[config.mk]
export PLATFORM = ihp-sg13g2
export DESIGN_NAME = cam_capture
export DESIGN_NICKNAME = d
export VERILOG_FILES = /design/src/rtl/cam_capture_pkg.sv /design/src/rtl/cam_pixel_fifo.sv /design/src/rtl/cam_capture.sv
export SDC_FILE = /design/constraint.sdc
export NUM_CORES = 1
export LEC_CHECK = 0
export ABC_AREA = 1
export BUFFER_PORTS_ARGS = -buffer_cell sg13g2_buf_2
export CORE_ASPECT_RATIO = 1.75
export CORE_MARGIN = 22
export CORE_UTILIZATION = 40
export CTS_BUF_LIST = sg13g2_buf_4 sg13g2_buf_8
export CTS_CLUSTER_DIAMETER = 100
export DETAILED_ROUTE_END_ITERATION = 8
export GPL_TIMING_DRIVEN = 1
export HOLD_SLACK_MARGIN = 0.15
export RECOVER_POWER = 100
export SLEW_MARGIN = 15
export SYNTH_ARGS = -nofsm -noshare
export SYNTH_HDL_FRONTEND = slang
export SYNTH_SLANG_ARGS = --single-unit
[constraint.sdc]
create_clock -name clk -period 1.78 [get_ports clk]
set_input_delay 0.267 -clock clk [delete_from_list [all_inputs] [get_ports clk]]
set_output_delay 0.267 -clock clk [all_outputs]
set_load 0.1 [all_outputs]
[src/rtl/cam_capture_pkg.sv]
// Shared types and helpers for the camera capture path (cam_capture and its pixel FIFO).
package cam_capture_pkg;

  typedef enum logic [1:0] {IDLE, WAIT_FRAME, ACTIVE} cap_state_t;

  localparam int PIX_W  = 16;
  localparam int BYTE_W = 8;
  localparam int REC_W  = PIX_W + 2;

  typedef struct packed {
    logic             sof;
    logic             eol;
    logic [PIX_W-1:0] data;
  } pix_rec_t;

  function automatic int col_width(input int img_w);
    return (img_w > 1) ? $clog2(img_w) : 1;
  endfunction

  function automatic int row_width(input int img_h);
    return (img_h > 1) ? $clog2(img_h) : 1;
  endfunction

endpackage

[src/rtl/cam_pixel_fifo.sv]
// First-word-fall-through pixel FIFO; a write into a full FIFO succeeds when a read frees a slot in the same cycle.
module cam_pixel_fifo
  import cam_capture_pkg::*;
#(
  parameter int DEPTH = 16
) (
  input  logic             clk,
  input  logic             resetn,
  input  logic             wr_en,
  input  logic [REC_W-1:0] wr_data,
  input  logic             rd_en,
  output logic [REC_W-1:0] rd_data,
  output logic             full,
  output logic             empty
);

  localparam int AW = $clog2(DEPTH);
  localparam logic [AW:0] FULL_CNT = (AW+1)'(DEPTH);

  logic [REC_W-1:0] mem [DEPTH];
  logic [AW-1:0]    wr_ptr;
  logic [AW-1:0]    rd_ptr;
  logic [AW:0]      count;
  logic             do_push;
  logic             do_pop;

  assign full    = (count == FULL_CNT);
  assign empty   = (count == '0);
  assign do_pop  = rd_en & ~empty;
  assign do_push = wr_en & (~full | do_pop);
  assign rd_data = empty ? '0 : mem[rd_ptr];

  always_ff @(posedge clk) begin
    if (do_push) mem[wr_ptr] <= wr_data;
  end

  always_ff @(posedge clk or negedge resetn) begin
    if (!resetn) begin
      wr_ptr <= '0;
      rd_ptr <= '0;
      count  <= '0;
    end else begin
      if (do_push) wr_ptr <= wr_ptr + AW'(1);
      if (do_pop)  rd_ptr <= rd_ptr + AW'(1);
      if (do_push && !do_pop)      count <= count + (AW+1)'(1);
      else if (!do_push && do_pop) count <= count - (AW+1)'(1);
    end
  end

endmodule

[src/rtl/cam_capture.sv]
// OV-style parallel camera capture: byte pairs -> RGB565 pixels with sof/eol, buffered as a valid/ready stream.
// Optional 2x2 decimation is built when CAM_CAPTURE_DECIMATE_EN is defined.
module cam_capture
  import cam_capture_pkg::*;
#(
  parameter int IMG_W      = 640,
  parameter int IMG_H      = 480,
  parameter int FIFO_DEPTH = 16
) (
  input  logic        clk,
  input  logic        resetn,
  input  logic        cam_pclk,
  input  logic        cam_vsync,
  input  logic        cam_href,
  input  logic [7:0]  cam_dat,
  input  logic        enable,
  output logic [15:0] pix_data,
  output logic        pix_sof,
  output logic        pix_eol,
  output logic        pix_valid,
  input  logic        pix_ready,
  output logic        frame_done,
  output logic        busy,
  output logic [15:0] overflow_cnt
);

  localparam int COL_W = col_width(IMG_W);
  localparam int ROW_W = row_width(IMG_H);
  localparam logic [COL_W-1:0] COL_LAST = COL_W'(IMG_W - 1);
  localparam logic [ROW_W-1:0] ROW_LAST = ROW_W'(IMG_H - 1);

  cap_state_t        state;
  logic [ROW_W-1:0]  row;
  logic [COL_W-1:0]  col;
  logic              phase;
  logic              line_full;
  logic              sof_armed;
  logic [BYTE_W-1:0] hi_byte;

  logic [2:0]        pclk_sync;
  logic [2:0]        vsync_sync;
  logic [2:0]        href_sync;
  logic [BYTE_W-1:0] dat_s1;
  logic [BYTE_W-1:0] dat_s2;

  logic pclk_rise, vsync_rise, vsync_fall, href_fall, href_s;
  logic pix_formed, push_req, push_ok, eol_hit, fifo_full, fifo_empty;
  pix_rec_t push_rec;
  pix_rec_t pop_rec;

  // Two flops against metastability, a third stage only for edge detection.
  always_ff @(posedge clk or negedge resetn) begin
    if (!resetn) begin
      pclk_sync  <= '0;
      vsync_sync <= '0;
      href_sync  <= '0;
      dat_s1     <= '0;
      dat_s2     <= '0;
    end else begin
      pclk_sync  <= {pclk_sync[1:0], cam_pclk};
      vsync_sync <= {vsync_sync[1:0], cam_vsync};
      href_sync  <= {href_sync[1:0], cam_href};
      dat_s1     <= cam_dat;
      dat_s2     <= dat_s1;
    end
  end

  assign href_s     = href_sync[1];
  assign pclk_rise  = pclk_sync[1] & ~pclk_sync[2];
  assign vsync_rise = vsync_sync[1] & ~vsync_sync[2];
  assign vsync_fall = ~vsync_sync[1] & vsync_sync[2];
  assign href_fall  = ~href_sync[1] & href_sync[2];

  assign pix_formed = (state == ACTIVE) & ~vsync_rise & pclk_rise & href_s & phase;

`ifdef CAM_CAPTURE_DECIMATE_EN
  localparam logic [COL_W-1:0] COL_EOL = COL_W'(IMG_W - 2);
  assign push_req = pix_formed & ~col[0] & ~row[0];
  assign eol_hit  = (col == COL_EOL) & ~line_full;
`else
  assign push_req = pix_formed;
  assign eol_hit  = (col == COL_LAST) & ~line_full;
`endif

  // A full FIFO still accepts when the consumer pops in the same cycle.
  assign push_ok  = push_req & (~fifo_full | pix_ready);
  assign push_rec = '{sof: sof_armed, eol: eol_hit, data: {hi_byte, dat_s2}};

  always_ff @(posedge clk or negedge resetn) begin
    if (!resetn) begin
      state      <= IDLE;
      row        <= '0;
      col        <= '0;
      phase      <= 1'b0;
      line_full  <= 1'b0;
      sof_armed  <= 1'b0;
      hi_byte    <= '0;
      frame_done <= 1'b0;
      busy       <= 1'b0;
    end else begin
      frame_done <= 1'b0;
      unique case (state)
        IDLE: begin
          if (enable) state <= WAIT_FRAME;
        end
        WAIT_FRAME: begin
          if (!enable) begin
            state <= IDLE;
          end else if (vsync_fall) begin
            state     <= ACTIVE;
            busy      <= 1'b1;
            row       <= '0;
            col       <= '0;
            phase     <= 1'b0;
            line_full <= 1'b0;
            sof_armed <= 1'b1;
          end
        end
        ACTIVE: begin
          if (vsync_rise) begin
            frame_done <= 1'b1;
            busy       <= 1'b0;
            state      <= enable ? WAIT_FRAME : IDLE;
          end else if (href_fall) begin
            if (row != ROW_LAST) row <= row + ROW_W'(1);
            col       <= '0;
            phase     <= 1'b0;
            line_full <= 1'b0;
          end else if (pclk_rise && href_s) begin
            if (!phase) begin
              hi_byte <= dat_s2;
              phase   <= 1'b1;
            end else begin
              // Columns past the line end keep counting at the last index without another eol.
              phase <= 1'b0;
              if (col != COL_LAST) col <= col + COL_W'(1);
              else                 line_full <= 1'b1;
              if (push_ok) sof_armed <= 1'b0;
            end
          end
        end
        default: state <= IDLE;
      endcase
    end
  end

  always_ff @(posedge clk or negedge resetn) begin
    if (!resetn) begin
      overflow_cnt <= '0;
    end else if (push_req && !push_ok && overflow_cnt != 16'hFFFF) begin
      overflow_cnt <= overflow_cnt + 16'd1;
    end
  end

  cam_pixel_fifo #(
    .DEPTH(FIFO_DEPTH)
  ) u_fifo (
    .clk    (clk),
    .resetn (resetn),
    .wr_en  (push_req),
    .wr_data(push_rec),
    .rd_en  (pix_ready),
    .rd_data(pop_rec),
    .full   (fifo_full),
    .empty  (fifo_empty)
  );

  assign pix_valid = ~fifo_empty;
  assign pix_data  = pop_rec.data;
  assign pix_sof   = pop_rec.sof;
  assign pix_eol   = pop_rec.eol;

endmodule

# After elaboration in Yosys (flattened, before gate mapping)
# Memory sizes are Yosys's and may differ from the RTL's.
# Cells that the tools add are included.
# Widths: inputs -> output; s select.
dict set report classes {
  n_addsub 6
  eq_ne 20
  mux 44
  bitwise 24
  n_reduce_logical 19
}
# op n
set ops {}
lappend ops {{$mux 10} 7}
lappend ops {{$mux 1} 24}
lappend ops {{$pmux 10 s2} 1}
lappend ops {{$mux 18} 1}
lappend ops {{$add 16x1->16 const B} 1}
lappend ops {{$ne 16x16->1 const B} 1}
lappend ops {{$ne 2x2->1 const B} 8}
lappend ops {{$reduce_and 7->1} 2}
lappend ops {{$and 1x1->1} 12}
lappend ops {{$add 10x1->10 const B} 1}
lappend ops {{$eq 10x10->1 const B} 1}
lappend ops {{$mux 5} 2}
lappend ops {{$ne 10x10->1 const B} 1}
lappend ops {{$not 1->1} 10}
lappend ops {{$reduce_and 5->1} 2}
lappend ops {{$ne 3x3->1 const B} 3}
lappend ops {{$add 4x1->4 const B} 2}
lappend ops {{$mux 2} 4}
lappend ops {{$pmux 1 s2} 4}
lappend ops {{$reduce_and 8->1} 1}
lappend ops {{$ne 3x2->1 const B} 2}
lappend ops {{$pmux 2 s3} 1}
lappend ops {{$add 5x1->5 const B} 1}
lappend ops {{$eq 5x5->1 const B} 1}
lappend ops {{other kinds (12)} 20}
dict set report totals {
  reg_bits 79
  ramBits 288
  out_inout_bits 37
  wordCells 131
  n_memories 1
}
# name depth word_bits rd rd_ports_with_merged_regs wr line_no
set mem_list {}
lappend mem_list {u_fifo.mem 16 18 1 0 1 cam_pixel_fifo.sv:20} ;# logic [REC_W-1:0] mem [DEPTH];

# Logic depth before layout (Yosys ltp)
# Gate-level depths: netlist of the first run.
dict set report depth {
  word_depth 14
  mapped_depth 16
  depth_no_buf 16
}

# By module
# From an unflattened synthesis of the first run, not the netlist that was laid out.
dict set report unflattened {
  hier_cells 1852
  hier_area_um2 30530.0
}
# module n_inst cells_each area_each_um2
set modules_own_cells {}
lappend modules_own_cells {cam_pixel_fifo 1 1596 25623.9}
lappend modules_own_cells {cam_capture 1 256 4906.1}

# Least setup slack after synthesis of the first run
# OpenSTA, ideal clock, no wires.
dict set report synth_path {
  path_type {register to register}
  from {register overflow_cnt[0]}
  to {register overflow_cnt[4]}
  arrival_time_ns 1.822
  required_time_ns 1.661
  path_slack_ns -0.160
  path_stages_with_launch 13
  n_path_buf 2
  synth_period_minus_slack_ns 1.940
  path_cell_list {dfrbpq_1 -> nand2_2 -> nor3_2 -> nand4_1 -> nor3_2 -> nand4_1 -> nor3_2 -> nand3_1 -> buf_4 -> nand2_2 -> buf_8 -> nand2_2 -> nand2_2}
}
dict set report synth_between {
  elab_chain_cells 2
  elab_cells_between_ends 3
}
# element line_no
set synth_lines {}
lappend synth_lines {{from (decl)} cam_capture.sv:24} ;# output logic [15:0] overflow_cnt
lappend synth_lines {{from (signal assigned)} cam_capture.sv:151} ;# overflow_cnt <= overflow_cnt + 16'd1;
lappend synth_lines {{branches (longest 2 deep; another with $add 16x1->16)} --}
# Parallel ways; which one is timed is not known.
# A chain may end at the register's enable or synchronous reset.

# Worst setup path in the final report of the first run
dict set report layout_path {
  from {register u_fifo.rd_ptr[0]}
  to {output pix_data[15]}
}
dict set report layout_between {
  elab_chain_cells 2
}
# element line_no
set layout_lines {}
lappend layout_lines {{from (decl)} cam_pixel_fifo.sv:22} ;# logic [AW-1:0] rd_ptr;
lappend layout_lines {{from (signal assigned)} cam_pixel_fifo.sv:44} ;# if (do_pop) rd_ptr <= rd_ptr + AW'(1);
lappend layout_lines {{$mem_v2 16x18} --}
lappend layout_lines {{$mux 18} cam_pixel_fifo.sv:31} ;# assign rd_data = empty ? '0 : mem[rd_ptr];
lappend layout_lines {{to (decl)} cam_capture.sv:17} ;# output logic [15:0] pix_data,
# Every way passes these cells.

==> flow_summary_export.csv, run 1 <==
group,metric,value,unit
run_status,run_status,"finished, final reports clean",
placed_design,placedCellCount,2304,
synthesis,yosysWarnings,1,
drt,remaining_drc_errors,0,
worst_setup_path,highest_cell_delay_on_the_worst_timing_path,250,ps
global_routing,global_route_wire_length_before_repair,97100,um
final_layout,fin_cells,2413,
die,die_y,410,um
placed_design,finalWeightedCongestion,0.499,
synthesis,netlist_area,0.0306,mm2
timing,drv_slew,0,
global_routing,grt_max_degree,9,
synthesis,syn-instance-count,1853,
die,initial_utilization,40.3,%
synthesis,yosys_register_bits,367,
timing,worst-slew-pin-transition,432,ps
worst_setup_path,critical_path.top_delay_family,"buffers and inverters",
drt,drt_wl_total,64700,um
placed_design,post-dp-hpwl,48300,um
timing,timing.final.hold_violations,0,
timing,fin_skew,11.7,ps
clock_network,cts.sinks,367,
clock_network,cts-buffers-inserted,55,
drt,vias,14500,
final_layout,layout.core_utilization,49.7,%
worst_setup_path,cp_cell_sequence,"buf_8 > inv_8 > buf_16 > buf_2 > nand2b_1 > nand3_1 > nand3_1 > nand3b_1 > a21oi_2 > buf_16",
final_layout,proportion_of_layout_cells_with_a_drive_suffix_above_1,11.9,%
drt,via_per_inst,5.99,
die,core_rows,96,
timing,setup_violations,0,
clock_network,tritoncts,"done",
global_routing,grt_pass1_vias,13900,
placed_design,port_buffers,51,
worst_setup_path,cp-end-kind,"output port",
timing,slew_headroom,82.8,%
worst_setup_path,worst_setup_path_start_kind,"register",
clock_network,clkLatencyLatePin,310,ps
timing,minimum_period_implied_by_the_final_worst_setup_slack,1760,ps
global_routing,globalRouteOverflowTotal,0,
die,core_area,0.0758,mm2
die,taps,0,
power_and_ir_drop,power.density_cell_area,634,mW/mm2
timing,drv_fanout,0,
worst_setup_path,arrival,1490,ps
flow_run,max-cap-violations,0,
die,dieWidth,253,um
final_layout,areaGrowthSynthToFinish,23.2,%
global_routing,grt_usage,8.11,%
worst_setup_path,critPathKind,"reg2out",
power_and_ir_drop,peakVddDrop,0.0117,V
die,die-area,0.104,mm2
clock_network,clk_root_buffer_cell,"sg13g2_buf_8",
timing,max_freq,569,MHz
timing,fin_crit_sh,98.8,%
synthesis,flip_flop_cell_with_the_highest_count_after_synthesis,"sg13g2_dfrbpq_1",
clock_network,clock_tree.htree_level_count,3,
worst_setup_path,crit_path_top_delay_cell,"sg13g2_dfrbpq_2",
worst_setup_path,timing.critical_path.buf_inv,5,
drt,detail_route.first_pass.iterations,5,
final_layout,net_count_reported_at_finish,2427,
drt,drt_first_iter_violations,901,
drt,postRouteAntennaNets,0,
global_routing,grt_antenna_before_repair,0,
clock_network,cts_buffer_depth,3,
final_layout,insertedDiodeCount,0,
drt,avgRoutedWirePerCell,26.8,um
synthesis,post_synth_num_cell_types,31,
synthesis,syn_area_per_cell,16.5,um2
worst_setup_path,worstPathMaxFanout,8,
die,io_pins,52,
timing,grt_setup_unrepaired,"true",
power_and_ir_drop,total_leakage_power,2590,nW
synthesis,yosysSeqAreaShare,58.9,%
clock_network,clk_pin_slew_worst_paths,30,ps
worst_hold_path,hold_path_class,"reg2reg",
worst_setup_path,worst_ep_required_time,1510,ps
-- stage by stage --
stage	area [um2]	power [W]	hold slack [ps]	setup WS (ps)	TNS, ps
4_1_cts	37000	0.0233	190	-45.2	-116
6_report	37600	0.0238	189	21.7	0
3_3_place_gp	34800	0.0183	184	-4.27	-4.27
5_1_grt	37600	0.0248	187	-125	-8420
3_5_place_dp	34800	0.0183	184	-88.6	-1020
2_1_floorplan	32600	0.0152	184	14.4	0
-- timing repair --
| action | CTS | global route |
|---|---|---|
| hold buffers | 13 | 0 |
| resized for setup | 104 | 83 |
| endpoints found under the setup margin | 91 | 207 |
| pin swaps | 27 | 47 |
| hold endpoints to repair | 15 | 0 |
| setup buffers | 14 | 25 |
-- synth_stat cells (2+ instances only) --
library cell,instances,share of area (%)
sg13g2_nand2_1,388,9.2
sg13g2_dfrbpq_1,367,59
sg13g2_o21ai_1,312,9.3
sg13g2_nand3_1,212,6.3
sg13g2_nand2b_1,143,4.2
sg13g2_buf_1,132,3.1
sg13g2_a21oi_1,87,2.6
sg13g2_inv_1,68,1.2
sg13g2_nand2_2,23,0.82
sg13g2_nor2_1,20,0.48
sg13g2_a22oi_1,17,0.60
sg13g2_buf_2,13,0.39
sg13g2_xnor2_1,13,0.62
sg13g2_nor2b_1,9,0.27
sg13g2_nor3_1,9,0.27
sg13g2_a21o_1,5,0.21
sg13g2_nand4_1,5,0.18
sg13g2_nand3b_1,4,0.17
sg13g2_nor2_2,4,0.14
sg13g2_xor2_1,4,0.19
sg13g2_nor3_2,3,0.16
sg13g2_nor4_1,3,0.11
sg13g2_a21oi_2,2,0.095
sg13g2_a221oi_1,2,0.095
sg13g2_buf_8,2,0.15
-- where the power goes --
group	internal [W]	switching (W)	total, W
logic	0.00356	0.00434	0.00790
registers	0.0114	0.000122	0.0115
clock network	0.00236	0.00203	0.00440
total	0.0173	0.00650	0.0238
-- final cells by class --
type | count | area [um2]
multi-input combinational | 1269 | 11200
fill | 4379 | 38100
inverter | 68 | 392
sequential | 367 | 18000
clock buffer | 57 | 1340
timing repair buffer | 363 | 4610
clock inverter | 1 | 5.44
tie | 288 | 2090
-- flip-flops by register name, summed over array words and instances, names as in the netlist --
signal	cells
busy	1
col	10
dat_s1	8
dat_s2	8
frame_done	1
hi_byte	8
href_sync	3
line_full	1
overflow_cnt	16
pclk_sync	3
phase	1
sof_armed	1
state	2
u_fifo.count	5
u_fifo.mem	288
u_fifo.rd_ptr	4
u_fifo.wr_ptr	4
vsync_sync	3
-- per-layer routing --
layer / track usage [%] / vias up / wire length, um
Metal3: 11.1 / 534 / 25000
Metal2: 22.5 / 6595 / 36000
Metal1: - / 7319 / -
Metal5: 0 / - / 26
Metal4: 0.233 / 6 / 3700
-- cell families after synthesis --
kind of cell | after synthesis | synth area share (%)
AOI/OAI and AO/OA | 425 | 12.9
muxes | 1 | 0.0594
DFF | 367 | 58.9
other | 1 | 0.0238
buffers and inverters | 216 | 4.94
and+or+nand+nor | 826 | 22.5
xor gates and xnor gates | 17 | 0.808
-- path summary, 6_finish.rpt --
kind	startpoint	to	slack, ps	cells after the start
worst max-delay path	u_fifo.rd_ptr[0]$_DFFE_PN0P_	pix_data[15]	20	10
worst min-delay path	vsync_sync[0]$_DFF_PN0_	vsync_sync[1]$_DFF_PN0_	190	0
worst max register to register	overflow_cnt[0]$_DFFE_PN0P_	overflow_cnt[5]$_DFFE_PN0P_	40	13
worst min register to register	vsync_sync[0]$_DFF_PN0_	vsync_sync[1]$_DFF_PN0_	190	0
max in group asynchronous	resetn	u_fifo.rd_ptr[1]$_DFFE_PN0P_	640	4
min in group asynchronous	resetn	overflow_cnt[0]$_DFFE_PN0P_	590	2
-- cells in the final DEF, fill, tap and decap left out, drive strengths merged, types with 2 or more instances in the layout --
cell type,count
nand2,411
buf,407
dfrbpq,367
o21ai,312
tiehi,288
nand3,212
nand2b,143
a21oi,89
inv,69
nor2,24
a22oi,17
xnor2,13
dlygate4sd3,13
nor3,12
nor2b,9
a21o,5
nand4,5
nand3b,4
xor2,4
nor4,4
a221oi,2
Note: power is estimated with default switching activity, not from simulation.
==> run 2: changes to the inputs <==
--- a/config.mk
+++ b/config.mk
@@ -15,6 +15,7 @@
 export DETAILED_ROUTE_END_ITERATION = 8
 export GPL_TIMING_DRIVEN = 1
 export HOLD_SLACK_MARGIN = 0.15
+export PLACE_DENSITY_LB_ADDON = 0.15
 export RECOVER_POWER = 100
 export SLEW_MARGIN = 15
 export SYNTH_ARGS = -nofsm -noshare
==> run 2 against run 1 <==
Final cell count down 0.29%. Clock-buffer cell count unchanged. Routed wire length up 2.5%. Non-clock buffer count down 7. Critical endpoint is now pix_data[10]. Largest cell class unchanged.
==> flow_summary_export.csv, run 2 (same netlist as run 1, synthesis figures left out) <==
group,metric,value,unit
run_status,run_status,"finished, final reports clean",
final_layout,layout_common_cells,"sg13g2_nand2_1 (383), sg13g2_dfrbpq_1 (361), sg13g2_o21ai_1 (312)",
worst_setup_path,path_depth,6,
power_and_ir_drop,peakVddDrop,0.0173,V
global_routing,globalRouteOverflowTotal,0,
timing,fin_skew,12.4,ps
final_layout,layout.core_utilization,49.2,%
power_and_ir_drop,power.switching,0.00650,W
placed_design,placedCellCount,2311,
final_layout,insertedDiodeCount,0,
die,core_rows,96,
timing,setup-tns-final,0,ps
timing,max_freq,562,MHz
final_layout,proportion_of_layout_cells_with_a_drive_suffix_above_1,11.2,%
drt,postRouteAntennaNets,0,
timing,slew_headroom,81.7,%
timing,grt_setup_unrepaired,"true",
final_layout,layout_commonest_cell,"sg13g2_nand2_1",
worst_setup_path,worstPathMaxFanout,7,
die,die-area,0.104,mm2
timing,timing.final.hold_violations,0,
power_and_ir_drop,power.density_cell_area,632,mW/mm2
final_layout,fin_cells,2406,
power_and_ir_drop,comb_power_share,32.2,%
final_layout,top_register,"u_fifo.mem",
worst_setup_path,worst_setup_path_start_kind,"register",
clock_network,clkLatencyLatePin,320,ps
global_routing,grt_antenna_before_repair,0,
timing,worst-slew-pin-transition,460,ps
placed_design,port_buffers,51,
final_layout,largest_registers,"u_fifo.mem: 288 flops, overflow_cnt: 16 flops, col: 10 flops",
worst_setup_path,highest_cell_delay_on_the_worst_timing_path,300,ps
clock_network,clock_tree.htree_level_count,3,
clock_network,clk_pin_slew_worst_paths,30,ps
global_routing,grt_max_degree,9,
power_and_ir_drop,power_switching_share,27.6,%
clock_network,clk_root_buffer_cell,"sg13g2_buf_8",
timing,final_critical_path_setup_slack,1.61,ps
worst_hold_path,min_path_cells,0,
global_routing,grt_pass1_vias,14100,
final_layout,max_reg_flops,288,
flow_run,max-cap-violations,0,
worst_setup_path,arrival,1510,ps
timing,drv_slew,0,
drt,avgRoutedWirePerCell,27.6,um
drt,vias,14200,
worst_setup_path,timing.critical_path.buf_inv,4,
final_layout,net_count_reported_at_finish,2420,
worst_setup_path,cp_cell_sequence,"buf_2 > buf_1 > nand3_1 > a21oi_2 > buf_2 > buf_16",
die,io_pins,52,
clock_network,cts-buffers-inserted,55,
power_and_ir_drop,p_int,0.0171,W
global_routing,global_route_wire_length_before_repair,101000,um
worst_setup_path,r2r.worst_path.cells,11,
worst_setup_path,cp-end-kind,"output port",
power_and_ir_drop,total_leakage_power,2590,nW
power_and_ir_drop,power.clock.fraction,18.7,%
drt,drt_wl_total,66300,um
power_and_ir_drop,power.total,0.0236,W
clock_network,cts.sinks,367,
timing,drv_fanout,0,
drt,remaining_drc_errors,0,
timing,minimum_period_implied_by_the_final_worst_setup_slack,1780,ps
die,core_area,0.0758,mm2
die,initial_utilization,40.3,%
worst_setup_path,critical-path-top-cell-by-count,"sg13g2_buf_2",
clock_network,cts_buffer_depth,3,
worst_setup_path,critPathKind,"reg2out",
final_layout,areaGrowthSynthToFinish,22.0,%
worst_setup_path,worst_ep_required_time,1510,ps
drt,via_per_inst,5.90,
timing,fin_crit_sh,99.9,%
clock_network,tritoncts,"done",
worst_setup_path,critical_path.top_delay_family,"buffers and inverters",
die,taps,0,
power_and_ir_drop,power_frac_seq,49.1,%
drt,drt_first_iter_violations,675,
placed_design,post-place-ws,-103,ps
worst_setup_path,crit_path_top_delay_cell,"sg13g2_dfrbpq_1",
drt,detail_route.first_pass.iterations,5,
die,dieWidth,253,um
worst_hold_path,hold_path_class,"reg2reg",
placed_design,post-dp-hpwl,50300,um
global_routing,grt_usage,8.47,%
die,die_y,410,um
timing,setup_violations,0,
placed_design,finalWeightedCongestion,0.497,
run 2: changes by cell type in the layout (fill, tap and decap cells not counted), sizes merged:
cell         delta
buf             -6
dlygate4sd3     -1
run 2: per-layer routing:
metal	global-route usage, %	wire (um)	part of all wire (%)
Metal5	0	0	0
Metal4	0.110	2400	3.6
Metal3	12.0	26200	39
Metal2	23.0	37700	57
run 2: path summary, 6_finish.rpt:
path | start | to | slack [ps]
max in group asynchronous | resetn | hi_byte[7]$_DFFE_PN0P_ | 860
min in group asynchronous | resetn | dat_s2[7]$_DFF_PN0_ | 320
min | dat_s1[6]$_DFF_PN0_ | dat_s2[6]$_DFF_PN0_ | 190
max | u_fifo.rd_ptr[3]$_DFFE_PN0P_ | pix_data[10] | 2
max reg2reg | col[0]$_DFFE_PN0P_ | col[1]$_DFFE_PN0P_ | 50
min reg2reg | dat_s1[6]$_DFF_PN0_ | dat_s2[6]$_DFF_PN0_ | 190
run 2: timing repair:
item,CTS,global route
resized for setup,113,49
setup buffers,7,19
endpoints found under the hold margin,12,0
pin swaps,19,35
endpoints found under the setup margin,35,93
hold buffers,12,0
run 2: metrics by stage:
stage | hold WS, ps | instance area (um2)
after detailed placement | 184 | 34900
after floorplan | 184 | 32600
final | 192 | 37300
after global routing | 195 | 37300
after CTS | 193 | 37000
after global placement | 185 | 34800
run 2: cell type report:
class                           count  area, um2
Fill cell                        4459      38500
Sequential cell                   367      18000
Multi-Input combinational cell   1269      11200
Timing Repair Buffer              356       4250
Tie cell                          288       2090
Clock buffer                       57       1340
Inverter                           68        386
Clock inverter                      1       5.44
run 2: worst register-to-register path, stage by stage (launching register included):
cell and delay (ps):
sg13g2_dfrbpq_1 210, sg13g2_nand3_1 160, sg13g2_nor2_2 110, sg13g2_nand2_1 100, sg13g2_nor2b_1 110, sg13g2_nand2_2 90, sg13g2_nor4_1 280, sg13g2_nor2_1 180
sg13g2_nor2_2 140, sg13g2_inv_2 110, sg13g2_nand4_1 60, sg13g2_o21ai_1 70
run 2: power groups by stage:
stage	registers (W)	clock network (W)	logic [W]
3_3_place_gp	0.0117	0	0.00671
3_5_place_dp	0.0117	0	0.00671
4_1_cts	0.0116	0.00448	0.00738
5_1_grt	0.0116	0.00476	0.00813
6_report	0.0116	0.00440	0.00759
2_1_floorplan	0.0116	0	0.00362
